File: src/rtl/mic1_mem_ctrl_if.sv
// Single-port memory bus between the MIC-1 memory controller (master) and memory (slave).
interface mic1_mem_ctrl_if;
    logic [31:0] memAddr;
    logic [31:0] memWData;
    logic [31:0] memRData;
    logic        memRead;
    logic        memWrite;
    logic        memReady;

    modport master (
        output memAddr, memWData, memRead, memWrite,
        input  memReady, memRData
    );

    modport slave (
        input  memAddr, memWData, memRead, memWrite,
        output memReady, memRData
    );
endinterface

File: src/rtl/mic1_mem_ctrl.sv
// MIC-1 memory controller: turns rd/wr/fetch strobes into memory handshakes and MDR/MBR loads.
// Optional access timeout with memError pulse is enabled by defining MEM_TIMEOUT_EN.
module mic1_mem_ctrl #(
    parameter int TIMEOUT_CYCLES = 255
) (
    input  logic                   clock,
    input  logic                   reset,
    input  logic                   rd,
    input  logic                   wr,
    input  logic                   fetch,
    input  logic [31:0]            marIn,
    input  logic [31:0]            mdrIn,
    input  logic [31:0]            pcIn,
    mic1_mem_ctrl_if.master        mem,
    output logic [31:0]            mdrData,
    output logic                   mdrLoad,
    output logic [7:0]             mbrData,
    output logic                   mbrLoad,
    output logic                   busy,
    output logic                   memError
);

    typedef enum logic [1:0] {
        IDLE = 2'd0,
        DACC = 2'd1,
        FACC = 2'd2
    } ctrlState_t;

    ctrlState_t  state, nextState;
    logic        pendFetch, nextPend;
    logic        isWrite, nextIsWrite;
    logic [29:0] marReg;
    logic [31:0] mdrReg;
    logic [31:0] pcReg;
    logic        readReg, writeReg;
    logic        accept, done, abort, timeoutHit;

    // MAR's top two bits fall off the word-to-byte address shift.
    logic unusedBits;
    assign unusedBits = (^marIn[31:30]) ^ (TIMEOUT_CYCLES > 0);

    always_comb begin
        nextState   = state;
        nextPend    = pendFetch;
        nextIsWrite = isWrite;
        accept      = 1'b0;
        done        = 1'b0;
        abort       = 1'b0;
        unique case (state)
            IDLE: begin
                if (rd || wr) begin
                    nextState   = DACC;
                    accept      = 1'b1;
                    nextIsWrite = wr;
                    nextPend    = fetch;
                end else if (fetch) begin
                    nextState = FACC;
                    accept    = 1'b1;
                    nextPend  = 1'b0;
                end
            end
            DACC: begin
                if (mem.memReady) begin
                    done      = 1'b1;
                    nextState = pendFetch ? FACC : IDLE;
                end else if (timeoutHit) begin
                    abort = 1'b1;
                end
            end
            FACC: begin
                if (mem.memReady) begin
                    done      = 1'b1;
                    nextState = IDLE;
                    nextPend  = 1'b0;
                end else if (timeoutHit) begin
                    abort = 1'b1;
                end
            end
            default: nextState = IDLE;
        endcase
        if (abort) begin
            nextState = IDLE;
            nextPend  = 1'b0;
        end
    end

    // Request lines are decoded from the next state so they rise with the accept edge.
    always_ff @(posedge clock) begin
        if (reset) begin
            state     <= IDLE;
            pendFetch <= 1'b0;
            isWrite   <= 1'b0;
            marReg    <= '0;
            mdrReg    <= '0;
            pcReg     <= '0;
            readReg   <= 1'b0;
            writeReg  <= 1'b0;
            mdrData   <= '0;
            mdrLoad   <= 1'b0;
            mbrData   <= '0;
            mbrLoad   <= 1'b0;
        end else begin
            state     <= nextState;
            pendFetch <= nextPend;
            isWrite   <= nextIsWrite;
            if (accept) begin
                marReg <= marIn[29:0];
                mdrReg <= mdrIn;
                pcReg  <= pcIn;
            end
            readReg  <= (nextState == FACC) || ((nextState == DACC) && !nextIsWrite);
            writeReg <= (nextState == DACC) && nextIsWrite;
            mdrLoad  <= done && (state == DACC) && !isWrite;
            if (done && (state == DACC) && !isWrite) begin
                mdrData <= mem.memRData;
            end
            mbrLoad <= done && (state == FACC);
            if (done && (state == FACC)) begin
                mbrData <= mem.memRData[{pcReg[1:0], 3'b000} +: 8];
            end
        end
    end

    always_comb begin
        mem.memAddr  = '0;
        mem.memWData = '0;
        unique case (state)
            DACC: begin
                mem.memAddr  = {marReg, 2'b00};
                mem.memWData = isWrite ? mdrReg : 32'd0;
            end
            FACC:    mem.memAddr = {pcReg[31:2], 2'b00};
            default: mem.memAddr = '0;
        endcase
    end

    assign mem.memRead  = readReg;
    assign mem.memWrite = writeReg;
    assign busy         = (state != IDLE);

`ifdef MEM_TIMEOUT_EN
    localparam int TW = ($clog2(TIMEOUT_CYCLES + 1) > 8) ? $clog2(TIMEOUT_CYCLES + 1) : 8;
    logic [TW-1:0] timer;

    assign timeoutHit = (state != IDLE) && (timer == TW'(TIMEOUT_CYCLES));

    // Counter restarts whenever a new state is entered, so a fetch after a read gets a full budget.
    always_ff @(posedge clock) begin
        if (reset) begin
            timer    <= '0;
            memError <= 1'b0;
        end else begin
            memError <= abort;
            if ((state == IDLE) || (nextState != state)) begin
                timer <= '0;
            end else begin
                timer <= timer + TW'(1);
            end
        end
    end
`else
    assign timeoutHit = 1'b0;
    assign memError   = 1'b0;
`endif

endmodule
File: src/flat_wrapper.sv
// flat-port wrapper written by rule: the top's interface ports become plain ports
module mic1_mem_ctrl_flat 
#(
    parameter int TIMEOUT_CYCLES = 255
)
  (clock, reset, rd, wr, fetch, marIn, mdrIn, pcIn, mdrData, mdrLoad, mbrData, mbrLoad, busy, memError, mem_memAddr, mem_memWData, mem_memRead, mem_memWrite, mem_memReady, mem_memRData);
  mic1_mem_ctrl_if mem_i ();
  input  logic clock;
  input  logic reset;
  input  logic rd;
  input  logic wr;
  input  logic fetch;
  input  logic [31:0] marIn;
  input  logic [31:0] mdrIn;
  input  logic [31:0] pcIn;
  output logic [31:0] mdrData;
  output logic mdrLoad;
  output logic [7:0] mbrData;
  output logic mbrLoad;
  output logic busy;
  output logic memError;
  output wire logic [$bits(mem_i.memAddr)-1:0] mem_memAddr;
  output wire logic [$bits(mem_i.memWData)-1:0] mem_memWData;
  output wire logic [$bits(mem_i.memRead)-1:0] mem_memRead;
  output wire logic [$bits(mem_i.memWrite)-1:0] mem_memWrite;
  input wire logic [$bits(mem_i.memReady)-1:0] mem_memReady;
  input wire logic [$bits(mem_i.memRData)-1:0] mem_memRData;
  assign mem_memAddr = mem_i.memAddr;
  assign mem_memWData = mem_i.memWData;
  assign mem_memRead = mem_i.memRead;
  assign mem_memWrite = mem_i.memWrite;
  assign mem_i.memReady = mem_memReady;
  assign mem_i.memRData = mem_memRData;
  mic1_mem_ctrl #(.TIMEOUT_CYCLES(TIMEOUT_CYCLES)) u_core (.clock(clock), .reset(reset), .rd(rd), .wr(wr), .fetch(fetch), .marIn(marIn), .mdrIn(mdrIn), .pcIn(pcIn), .mem(mem_i), .mdrData(mdrData), .mdrLoad(mdrLoad), .mbrData(mbrData), .mbrLoad(mbrLoad), .busy(busy), .memError(memError));
endmodule
File: config.mk
export PLATFORM = asap7
export DESIGN_NAME = mic1_mem_ctrl_flat
export DESIGN_NICKNAME = d
export VERILOG_FILES = /design/src/rtl/mic1_mem_ctrl_if.sv /design/src/rtl/mic1_mem_ctrl.sv /design/src/flat_wrapper.sv
export SDC_FILE = /design/constraint.sdc
export NUM_CORES = 1
export LEC_CHECK = 0
export BUFFER_PORTS_ARGS = -buffer_cell BUFx4_ASAP7_75t_R
export CELL_PAD_IN_SITES_DETAIL_PLACEMENT = 0
export CELL_PAD_IN_SITES_GLOBAL_PLACEMENT = 1
export CORE_UTILIZATION = 36
export CORNER = BC
export DETAILED_ROUTE_END_ITERATION = 16
export GPL_TIMING_DRIVEN = 0
export PLACE_DENSITY_LB_ADDON = 0.1
export SETUP_SLACK_MARGIN = 40.0
export SLEW_MARGIN = 40
export SYNTH_ARGS = -nofsm -noshare
export SYNTH_HDL_FRONTEND = slang
export SYNTH_SLANG_ARGS = --single-unit
export TNS_END_PERCENT = 100
File: constraint.sdc
# times in ps, capacitances in fF
create_clock -name clock -period 260 [get_ports clock]
set_input_delay 13 -clock clock [delete_from_list [all_inputs] [get_ports clock]]
set_output_delay 13 -clock clock [all_outputs]
set_load 0.5 [all_outputs]
## Word-level counts from Yosys, hierarchy flattened

Cells that the tools add are included.

| word-level totals | value |
|---|---|
| flip-flop bits (word level) | 142 |
| output and inout port bits | 110 |
| word-level logic and storage cells | 53 |

| cells by class | value |
|---|---|
| equal/unequal tests | 6 |
| shift-type cells | 1 |
| multiplexer cells | 20 |
| reductions and logical operators | 14 |

Operators by type and width:

| kind | number |
|---|---|
| $mux W32 | 2 |
| $pmux W32 S2 | 1 |
| $shiftx A32 B6 Y8 | 1 |
| $mux W1 | 10 |
| $mux W2 | 5 |
| $pmux W2 S3 | 1 |
| $logic_and A1 B1 Y1 | 5 |
| $eq A2 B1 Y1 const B | 2 |
| $eq A2 B2 Y1 const B | 2 |
| $reduce_bool A2 Y1 | 2 |
| $ne A3 B2 Y1 const B | 1 |
| $reduce_and A3 Y1 | 1 |
| $logic_not A1 Y1 | 2 |
| $logic_not A2 Y1 | 1 |
| $logic_or A1 B1 Y1 | 2 |
| $ne A2 B2 Y1 const B | 1 |
| $pmux W1 S2 | 1 |
| $reduce_or A2 Y1 | 1 |

## Longest topological paths before layout

Gate-level depths: netlist of run 1.

| depth | value |
|---|---|
| depth after elaboration | 6 |
| depth in mapped cells | 8 |
| gate-level depth less buffers | 4 |

## Least setup slack after synthesis of run 1

No wires, ideal clock.

| timing | value |
|---|---|
| path kind | reg-to-reg |
| from | register u_core.state[1] |
| to | register u_core.mdrData[10] |
| arrival time | 160.2 ps |
| data required time | 244.8 ps |
| setup slack | 84.6 ps |
| cell stages (with the launch flop) | 8 |
| buffers on the path | 3 |
| clock period less this slack | 175.4 ps |
| cells stage by stage | DFFHQNx1 BUFx6f INVx1 OR4x1 BUFx6f BUFx6f NAND2x1 OA211x2 |

| on the way | value |
|---|---|
| longest elaborated chain between the ends | 5 |
| elaborated cells on any way between the ends | 6 |

RTL lines:

| item | RTL line | text |
|---|---|---|
| from (decl) | mic1_mem_ctrl.sv:29 | `ctrlState_t state, nextState;` |
| from (signal assigned) | mic1_mem_ctrl.sv:103 | `state <= nextState;` |
| $eq A2 B2 Y1 or $eq A2 B1 Y1 (tied branches) | mic1_mem_ctrl.sv:49, mic1_mem_ctrl.sv:114 |  |
| $reduce_or A2 Y1 (no source line) | - |  |
| $mux W1 | - |  |
| $logic_and A1 B1 Y1 (*) (2 in a row) | mic1_mem_ctrl.sv:114 | `if (done && (state == DACC) && !isWrite) begin` |
| to (signal assigned) | mic1_mem_ctrl.sv:115 | `mdrData <= mem.memRData;` |
| to (decl) | mic1_mem_ctrl.sv:15 | `output logic [31:0] mdrData,` |

Every way passes the cells marked *; elsewhere a longest branch is shown, timed or not.
A chain may end at the register's enable or synchronous reset.

## Worst setup path after layout of run 1

| timing | value |
|---|---|
| from | register u_core.state[1] |
| to | output port mem_memWData[5] |

| on the way | value |
|---|---|
| longest elaborated chain between the ends | 2 |

RTL lines:

| item | RTL line | text |
|---|---|---|
| $eq A2 B1 Y1 | mic1_mem_ctrl.sv:127 | `unique case (state)` |
| $mux W32 | mic1_mem_ctrl.sv:127 |  |
| to (decl) | flat_wrapper.sv:23 | `output wire logic [$bits(mem_i.memWData)-1:0] mem_memWData;` |

Every way passes these cells.

==> results of run 1 <==
## per-layer routing
layer	GRT usage [%]	vias to the layer above	part of all wire [%]
M4	3.69	158	8.1
M7	0	-	0
M6	0	0	0
M2	20.5	4625	38
M3	19.2	486	49
M5	4.12	0	4.9
M1	-	3546	-
## worst paths after layout
path | slack [ps] | from | depth (start not counted) | to
hold / removal | 2 | mem_memRData[14] | 4 | u_core.mdrData[14]$_SDFFE_PP0P_
setup / recovery | 40 | u_core.state[1]$_SDFF_PP0_ | 7 | mem_memWData[5]
hold reg to reg | 51 | u_core.mbrData[0]$_SDFFE_PP0P_ | 2 | u_core.mbrData[0]$_SDFFE_PP0P_
setup reg to reg | 45 | u_core.state[1]$_SDFF_PP0_ | 10 | u_core.pcReg[24]$_SDFFE_PP0P_
## worst reg2reg max path: stages (launching register included)
cell and delay (ps):
DFFHQNx1 38, BUFx6f 16, BUFx3 19, NAND2x2 16, AO21x1 16, BUFx6f 16
BUFx6f 20, BUFx12f 19, NAND2x1 10, OA211x2 25, BUFx2 14
## flip-flops by register name, summed over array words and instances (netlist names)
signal               count
u_core.mdrData          32
u_core.mdrReg           32
u_core.pcReg            32
u_core.marReg           30
u_core.mbrData           8
u_core.state             2
u_core.isWrite           1
u_core.mbrLoad           1
u_core.mdrLoad           1
u_core.mem.memRead       1
u_core.mem.memWrite      1
u_core.pendFetch         1
## cell families (layout without fill, tap and decap cells)
logic type | Yosys count | after routing | share of synthesized area [%]
xor+xnor | 1 | 1 | 0.176
simple gates | 209 | 209 | 20.2
compound gates | 186 | 186 | 24.6
other cells | 1 | 3 | 0.0480
buf+inv | 132 | 781 | 9.55
flops | 142 | 142 | 45.4
## placed cells by master (no fill, tap or decap), types with 2 or more instances in the layout
cell and count:
INVx6 2, NOR2x2 3, DFFHQNx1 142, INVx5 2, BUFx4f 4, AO32x1 8
OR3x1 2, OR2x2 8, NOR2x1 40, OA211x2 135, OAI22x1 30, TIELOx1 3
BUFx12f 2, AO21x1 10, BUFx3 17, NAND2x2 2, BUFx6f 18, BUFx2 407
AND3x1 3, INVx1 68, BUFx10 16, AND4x1 3, NAND2x1 137, BUFx24 6
BUFx4 235, AND2x2 10
## Yosys cell counts, drive strengths merged, types with 2 or more instances
cell,count
AND2,10
AND3,3
AND4,3
AO21,10
AO32,8
BUF,62
DFFHQN,142
INV,70
NAND2,139
NOR2,43
OA211,135
OAI22,30
OR2,8
OR3,2
## through the flow
stage                     instances  utilization [%]  instance area [um^2]  worst slack, ps
final                          1438             62.2                   155             39.7
after global routing           1438             62.2                   155             30.5
after CTS                      1281             57.5                   143             40.1
after detailed placement       1027             47.8                   119             70.8
after global placement         1027             47.8                   119             71.7
after floorplan                 673                -                  91.2             84.6
## where the power goes
group | internal (W) | switching [W] | total (W)
sequential | 0.000941 | 0.0000715 | 0.00101
clock | 0.000724 | 0.000365 | 0.00109
combinational | 0.000431 | 0.000265 | 0.000697
## repair_timing
item	4_1_cts	5_1_grt
setup buffers	3	0
endpoints found under the setup margin	61	61
gates resized for setup	41	4
gates cloned	3	0
pin swaps	2	1
hold buffers	216	157
endpoints found under the hold margin	141	66
## final cells by class
class,instances,area [um^2]
timing repair buffer,617,52.2
buffer,62,6.20
fill,1319,94.0
clock inverter,5,0.510
tie,3,0.131
sequential,142,41.4
multi-input combinational,396,41.2
inverter,70,3.12
clock buffer,27,6.44
tap,116,3.38
==> impl_results.md, run 1 <==
* M4 wire len at about 220 um
* Residual DRC count at 0
* CTS Sinks at 142
* CTS Root Cell: BUFx4
* Ys flop type: DFFHQNx1
* Crit path kind: flop to output pin
* ANT nets after route at 0
* DR WL M3 at roughly 1300 um
* Final hold violations at 0
* Core area at 249 um^2
* Area grow syn2layout at 69.7%
* CP max stage delay at 39 ps
* Final TNS setup at 0 ps
* Gate Count Post-Synth at 671
* Sum of net half-perimeters after detailed placement at a little under 2000 um
* Die Wd at 17.9 um
* Slew Viols, Final at 0
* DR pass1 iterations at 4
* Slew headroom at 84.4%
* Initial Utilization at 36.7%
* Wl on M2 at about 1000 um
* Layout Nets at about 1400
* Syn_area_per_cell at approximately 0.14 um^2
* Post-synth top area share at between 40% and 50%
* Overall routed net length at approximately 2700 um
* Final min period at approximately 220 ps
* Setup Skew at roughly 3.8 ps
* Yosys Warn Count at 1
* Critical path capture point type: output pin
* Final period util at about 85%
* Latest clock arrival within the worst-skew pair at 62 ps
* Clock slew seen by the registers of the worst setup and hold paths at around 12 ps
* CTS H-tree lvls at 4
* PD cells at about 18000 nW/um^2
* RSZ-0062 raised after global routing: true
* Final setup viols at 0
* Cell area after synthesis at 91.1 um^2
* Antenna diodes at 0
* Top cell type by total area after synthesis: DFFHQNx1
* Slew @ Worst Pin at around 50 ps
* Outcome: finished, final reports clean
* Buffers plus inverters on the worst setup path at 5
* Final Wtd Congestion at between 0.5 and 0.6
* CP max-delay cell: DFFHQNx1
* CP top delay family: buffers and inverters
* Worst vdd ir at roughly 5700 uV
* Die area at around 320 um^2
* Synth cell types at 24
* DRT iter0 DRCs at between 150 and 200
* Total power draw at ~0.0028 W
* Vias at between 8000 and 9000
* Yosys reg bits at around 140
* CTS Buf Count at 17
* Hold Path Class: primary input to flop
* FMAX at about 4500 MHz
* Worst-path cell chain: BUFx6f -> INVx4 -> OR3x1 -> BUFx6f -> BUFx6f -> NOR2x1 -> BUFx4
* Asr flop ratio synth at 0%
* I/O Buffers at around 240
* First-pass GRT wire length at roughly 4000 um
* Static leakage power at just over 100 nW
* CP required at between 200 and 250 ps
* Vias per cell at between 6 and 7
* Ranking of synthesized cells by area: DFFHQNx1 (45%), OA211x2 (17%), NAND2x1 (13%)
* Top Ports at between 200 and 250
* Vias in the first global route at just over 8000
* Die extent in y at ~18 um
* CTS tree: built
* Num rows at 58
* Crit-path most repeated cell: BUFx6f
* Sequential fraction of the synthesis area at between 40% and 50%
* Hold WS at between 1.5 and 2 ps
* WL/cell at between 1.5 and 2 um
* Critical Path Start Type: flop
* Fraction of layout cells with a size suffix above 1 at 66.1%
* Largest net degree at the start of global routing at 17
* Total global routing overflow at 0
* Max_cap viols at 0
* Worst-path fanout max at 8
* All-Layer GR Usage at roughly 9.7%
* Max clock buf depth at 2
* Critical path arrival at 207 ps
(Power assumes the default switching activity.)
==> run 2, diff against run 1 <==
--- a/config.mk
+++ b/config.mk
@@ -5,6 +5,7 @@
 export SDC_FILE = /design/constraint.sdc
 export NUM_CORES = 1
 export LEC_CHECK = 0
+export ABC_AREA = 1
 export BUFFER_PORTS_ARGS = -buffer_cell BUFx4_ASAP7_75t_R
 export CELL_PAD_IN_SITES_DETAIL_PLACEMENT = 0
 export CELL_PAD_IN_SITES_GLOBAL_PLACEMENT = 1
==> constraint.sdc (replaced) <==
# times in ps, capacitances in fF
create_clock -name clock -period 200 [get_ports clock]
set_input_delay 10 -clock clock [delete_from_list [all_inputs] [get_ports clock]]
set_output_delay 10 -clock clock [all_outputs]
set_load 0.5 [all_outputs]
==> run 2 against run 1 <==
Compared with the run above:
- critical path depth fell by 2
- via count rose by 9.2%
- setup slack got worse by 52 ps
- cell count rose by 18%
- synthesized area rose by 14%
- the flow now finishes with violations (setup timing)
==> impl_results.md, run 2 <==
* Worst-path fanout max at 5
* DR pass1 iterations at 4
* Cell area after synthesis at around 100 um^2
* Die extent in y at between 15 and 20 um
* Die Wd at 19.0 um
* DP Area at roughly 130 um^2
* Overall routed net length at ~3000 um
* All-Layer GR Usage at around a tenth
* Leading cell type in the layout, fill and taps excluded: BUFx2
* Sum of net half-perimeters after detailed placement at 2000 um
* Hold WS at roughly 2 ps
* Setup ws final at -12.1 ps
* Largest net degree at the start of global routing at 17
* I/O Buffers at around 240
* CP max-delay cell: DFFHQNx2
* Slew Viols, Final at 0
* Largest registers: u_core.mdrData: 32 flops, u_core.mdrReg: 32 flops, u_core.pcReg: 32 flops
* PD cells at roughly 20000 nW/um^2
* Outcome: complete, but fails checks
* Synth cell types at 21
* Final hold violations at 0
* Post-synth top cells: NAND2x1 (210), AOI21x1 (153), INVx1 (143)
* CP required at 190 ps
* Vias in the first global route at 9130
* Num rows at between 60 and 70
* Main combinational cell family by area after synthesis: compound AO/OA/AOI/OAI gates
* Final setup viols at between 60 and 70
* Critical Path Start Type: flop
* Die area at 362 um^2
* Final period util at 106%
* Critical path arrival at roughly 200 ps
* CTS H-tree lvls at 4
* ANT nets after route at 0
* Compound-Gate Fraction of Synth Area at between 20% and 30%
* CTS Root Cell: BUFx4
* Slew @ Worst Pin at 50.4 ps
* RSZ-0062 raised after global routing: true
* Ranking of synthesized cells by area: DFFHQNx1 (40%), NAND2x1 (18%), AOI21x1 (17%)
* Post-synth top area share at 39.7%
* Clock slew seen by the registers of the worst setup and hold paths at around 15 ps
* CTS Buf Count at 17
* Yosys Warn Count at 1
* Area grow syn2layout at 80.3%
* Latest clock arrival within the worst-skew pair at about 62 ps
* Residual DRC count at 0
* First-pass GRT wire length at approximately 4600 um
* Most common cell in the synthesized netlist: NAND2x1
* Crit-path most repeated cell: BUFx6f
* Antenna diodes at 0
* Ys flop type: DFFHQNx1
* Core area at around 280 um^2
* FMAX at ~4700 MHz
* Worst vdd ir at around 6700 uV
* Utilization after layout at between 60% and 70%
* Final min period at between 200 and 250 ps
* Layout Nets at about 1700
* CTS tree: built
* Static leakage power at about 130 nW
* Failing checks: setup timing
* Worst-path cell chain: BUFx6f -> NOR2x2 -> BUFx6f -> AND3x1 -> BUFx4f
* Sequential fraction of the synthesis area at roughly two fifths
* Commonest cells after routing, fill and taps aside: BUFx2 (415), BUFx4 (177), AOI21x1 (153)
* Vias per cell at 5.66
* WL/cell at 1.79 um
* Asr flop ratio synth at 0%
* Max clock buf depth at 2
* Final instance area at about 190 um^2
* Crit path kind: flop to output pin
* Setup Skew at ~3 ps
* CTS Sinks at 142
* Hold Path Class: primary input to flop
* Simple-gate share of the synthesized area at 23.1%
* Syn_area_per_cell at 0.121 um^2
* Yosys reg bits at about 140
* Gate Count Post-Synth at around 860
* DRT iter0 DRCs at 76
* Post-synthesis xor/xnor area fraction at 0%
* Max_cap viols at 0
* Top cell type by total area after synthesis: DFFHQNx1
* Post-synthesis adder-cell area fraction at 0%
* CP max stage delay at between 40 and 50 ps
* Vias at 9627
* Fraction of layout cells with a size suffix above 1 at about three fifths
* Total global routing overflow at 0
* Critical path capture point type: output pin
* Initial Utilization at between 30% and 40%
* Slew headroom at 84.2%
* Final Wtd Congestion at between 0.5 and 0.6
* Top Ports at around 240
[run 2: final cells by class]
cell class | count | area [um^2]
fill | 1518 | 95.9
sequential | 142 | 41.4
multi-input combinational | 506 | 57.6
clock inverter | 9 | 0.831
tie | 3 | 0.131
clock buffer | 23 | 4.90
buffer | 66 | 9.74
inverter | 146 | 6.52
tap | 124 | 3.62
timing repair buffer | 682 | 63.1
[run 2: worst paths after layout]
path,from,endpoint,slack (ps),cells after the start
min reg2reg,u_core.mdrReg[15]$_SDFFE_PP0P_,u_core.mdrReg[15]$_SDFFE_PP0P_,46,3
max reg2reg,u_core.state[0]$_SDFF_PP0_,u_core.mdrData[1]$_SDFFE_PP0P_,1,10
min,pcIn[14],u_core.pcReg[14]$_SDFFE_PP0P_,2,6
max,u_core.state[0]$_SDFF_PP0_,mem_memWData[19],-12,5
[run 2: kinds of logic after synthesis]
group | Yosys count
AND/OR/NAND/NOR | 271
other | 1
flip-flops | 142
AO/OA/AOI/OAI | 233
buffers and inverters | 212
[run 2: where the power goes]
part / internal (W) / total (W) / switching (W)
sequential: 0.00120 / 0.00123 / 0.0000347
clock: 0.000720 / 0.00120 / 0.000482
combinational: 0.000676 / 0.00126 / 0.000583
[run 2: per-layer routing]
metal,track usage (%),routed length (um)
M3,20.2,1530
M7,0,0
M2,22.1,1200
M6,0,0
M5,3.40,142
M4,2.62,173
[run 2: what timing repair did]
action | 4_1_cts | 5_1_grt
gates resized for setup | 267 | 138
cloned | 23 | 4
setup buffers | 24 | 6
pin swaps | 40 | 66
setup endpoints to repair | 199 | 199
hold buffers | 261 | 129
hold endpoints to repair | 141 | 129
[run 2: per-stage QoR]
| step | power (W) | TNS (ps) | setup WS, ps | instances |
|---|---|---|---|---|
| 3_5_place_dp | 0.00201 | 0 | 7.41 | 1222 |
| 4_1_cts | 0.00351 | -554 | -13.6 | 1562 |
| 3_3_place_gp | 0.00201 | 0 | 8.70 | 1222 |
| 6_report | 0.00369 | -501 | -12.1 | 1701 |
| 5_1_grt | 0.00379 | -1057 | -20.1 | 1701 |
| 2_1_floorplan | 0.00178 | 0 | 32.7 | 861 |
[run 2: critical path, delay by kind of cell, from the launching register on]
family                 cells  cell delay [ps]
buffers and inverters      3               52
flip-flops                 1               48
AND/OR/NAND/NOR            2               39
==> run 3, diff against run 2 <==
==> constraint.sdc (replaced) <==
# times in ps, capacitances in fF
create_clock -name clock -period 220 [get_ports clock]
set_input_delay 11 -clock clock [delete_from_list [all_inputs] [get_ports clock]]
set_output_delay 11 -clock clock [all_outputs]
set_load 0.5 [all_outputs]
==> run 3 against run 2 <==
Compared with the run above:
- the run now ends clean
- combinational power down 14%
- count of clock-buffer cells in the layout unchanged
- clock skew up 0.30 ps
- via count up 2.9%
- design area down 3.1%
- sequential share of layout area up 0.71 points
- setup slack better by 16 ps
- die area unchanged
- non-clock buffer count up 3
- sequential cell count unchanged
- critical path type unchanged
- critical endpoint is now mem_memAddr[17]
==> impl_results.md, run 3 (synthesis results as in run 2) <==
* Outcome: finished, final reports clean
* CTS H-tree lvls at 4
* Worst vdd ir at 6060 uV
* Sum of net half-perimeters after detailed placement at 1990 um
* Vias at a little under 10000
* R2R Path Start: u_core.state[1]$_SDFF_PP0_
* WL/cell at about 1.8 um
* Crit path kind: flop to output pin
* Layout Nets at 1700
* Leading cell type in the layout, fill and taps excluded: BUFx2
* Final Instance Count excl. Fillers at between 1500 and 2000
* Initial Utilization at about 37%
* Top Ports at ~240
* Num rows at 62
* Area grow syn2layout at 74.7%
* Vias per cell at slightly below 6
* Worst-path fanout max at 7
* Overall routed net length at around 3100 um
* CTS tree: built
* Commonest cells after routing, fill and taps aside: BUFx2 (417), NAND2x1 (205), BUFx4 (178)
* Utilization after layout at between 60 and 70%
* RSZ-0062 raised after global routing: true
* Largest registers: u_core.mdrData: 32 flops, u_core.mdrReg: 32 flops, u_core.pcReg: 32 flops
* CTS Buf Count at 17
* Die extent in y at approximately 19 um
* Residual DRC count at 0
* Critical path arrival at slightly above 200 ps
* CTS Sinks at between 100 and 150
* Max_cap viols at 0
* CP required at roughly 210 ps
* Dpl cells at about 1200
* DRT iter0 DRCs at 77
* Vias in the first global route at between 8000 and 9000
* First-pass GRT wire length at about 4400 um
* Fraction of layout cells with a size suffix above 1 at between 50% and 60%
* Hold Path Class: primary input to flop
* Final min period at about 220 ps
* Final period util at a little over nine tenths
* Final Wtd Congestion at ~0.54
* FMAX at roughly 4600 MHz
* Slew headroom at between 80 and 90%
* Critical path capture point type: output pin
* Largest net degree at the start of global routing at 17
* All-Layer GR Usage at a little under a tenth
* Final setup viols at 0
* Max clock buf depth at 2
* Static leakage power at roughly 120 nW
* Critical Path Start Type: flop
* Slew @ Worst Pin at 55.9 ps
* I/O Buffers at ~240
* Total global routing overflow at 0
* DR pass1 iterations at 4
* ANT nets after route at 0
* Setup Skew at 3.25 ps
* Hold wc startpoint: reset
* Clock slew seen by the registers of the worst setup and hold paths at about 12 ps
* Fill cells at 1461
* Crit path from: u_core.state[0]$_SDFF_PP0_
* Antenna diodes at 0
* CTS Root Cell: BUFx4
* Die Wd at about 19 um
* Total power draw at 0.00335 W
* PD cells at 18400 nW/um^2
* Core area at between 200 and 300 um^2
* Slew Viols, Final at 0
* Final hold violations at 0
* Die area at 362 um^2
* Latest clock arrival within the worst-skew pair at ~62 ps
[run 3: power by group]
group / total, W / switching [W] / internal [W]
Combinational: 0.00108 / 0.000479 / 0.000606
Clock: 0.00115 / 0.000439 / 0.000707
Sequential: 0.00112 / 0.0000315 / 0.00109
Total: 0.00335 / 0.000949 / 0.00240
[run 3: worst paths after layout]
check                                   end  slack (ps)  cells after the start
max                         mem_memAddr[17]           4                      5
min              u_core.state[1]$_SDFF_PP0_           2                      6
max reg2reg    u_core.pcReg[7]$_SDFFE_PP0P_          18                     11
min reg2reg  u_core.mbrData[2]$_SDFFE_PP0P_          46                      3
[run 3: cell type report]
type,instances,area (um^2),share of cell area (%)
Tap cell,124,3.62,1.99
Sequential cell,142,41.4,22.8
Clock inverter,8,0.758,0.416
Buffer,66,9.21,5.06
Multi-Input combinational cell,505,52.1,28.6
Clock buffer,23,5.26,2.89
Timing Repair Buffer,685,63.0,34.6
Inverter,146,6.49,3.56
Tie cell,3,0.131,0.0721
[run 3: worst max-delay path, cell delays in order (launching register included)]
cell and delay, ps:
DFFHQNx2 47, BUFx6f 17, NOR2x2 21, BUFx6f 22
AO22x2 20, BUFx6f 12
[run 3: per-stage QoR]
stage	area, um^2	setup TNS (ps)	setup WS [ps]	hold WS, ps
finish	182	0	3.84	1.62
global route	182	-77.7	-4.21	0.896
CTS	166	0	0.999	-9.56
detailed placement	132	0	23.1	31.2
global placement	132	0	23.6	31.2
floorplan	104	0	46.4	11.0
[run 3: repair_timing]
item / 4_1_cts / 5_1_grt
cloned: 14 / 13
endpoints found under the hold margin: 141 / 129
setup endpoints to repair: 181 / 194
pin swaps: 5 / 36
resized for setup: 185 / 125
hold buffers: 259 / 131
setup buffers: 25 / 7
[run 3: per-layer routing]
metal  global-route usage, %  routed length, um  vias up
M7                         0                  0        -
M1                         -                  -     4088
M3                      18.7               1520      468
M4                      3.54                220      146
M2                      21.8               1270     5200
M5                      2.92                135        0
M6                         0                  0        0
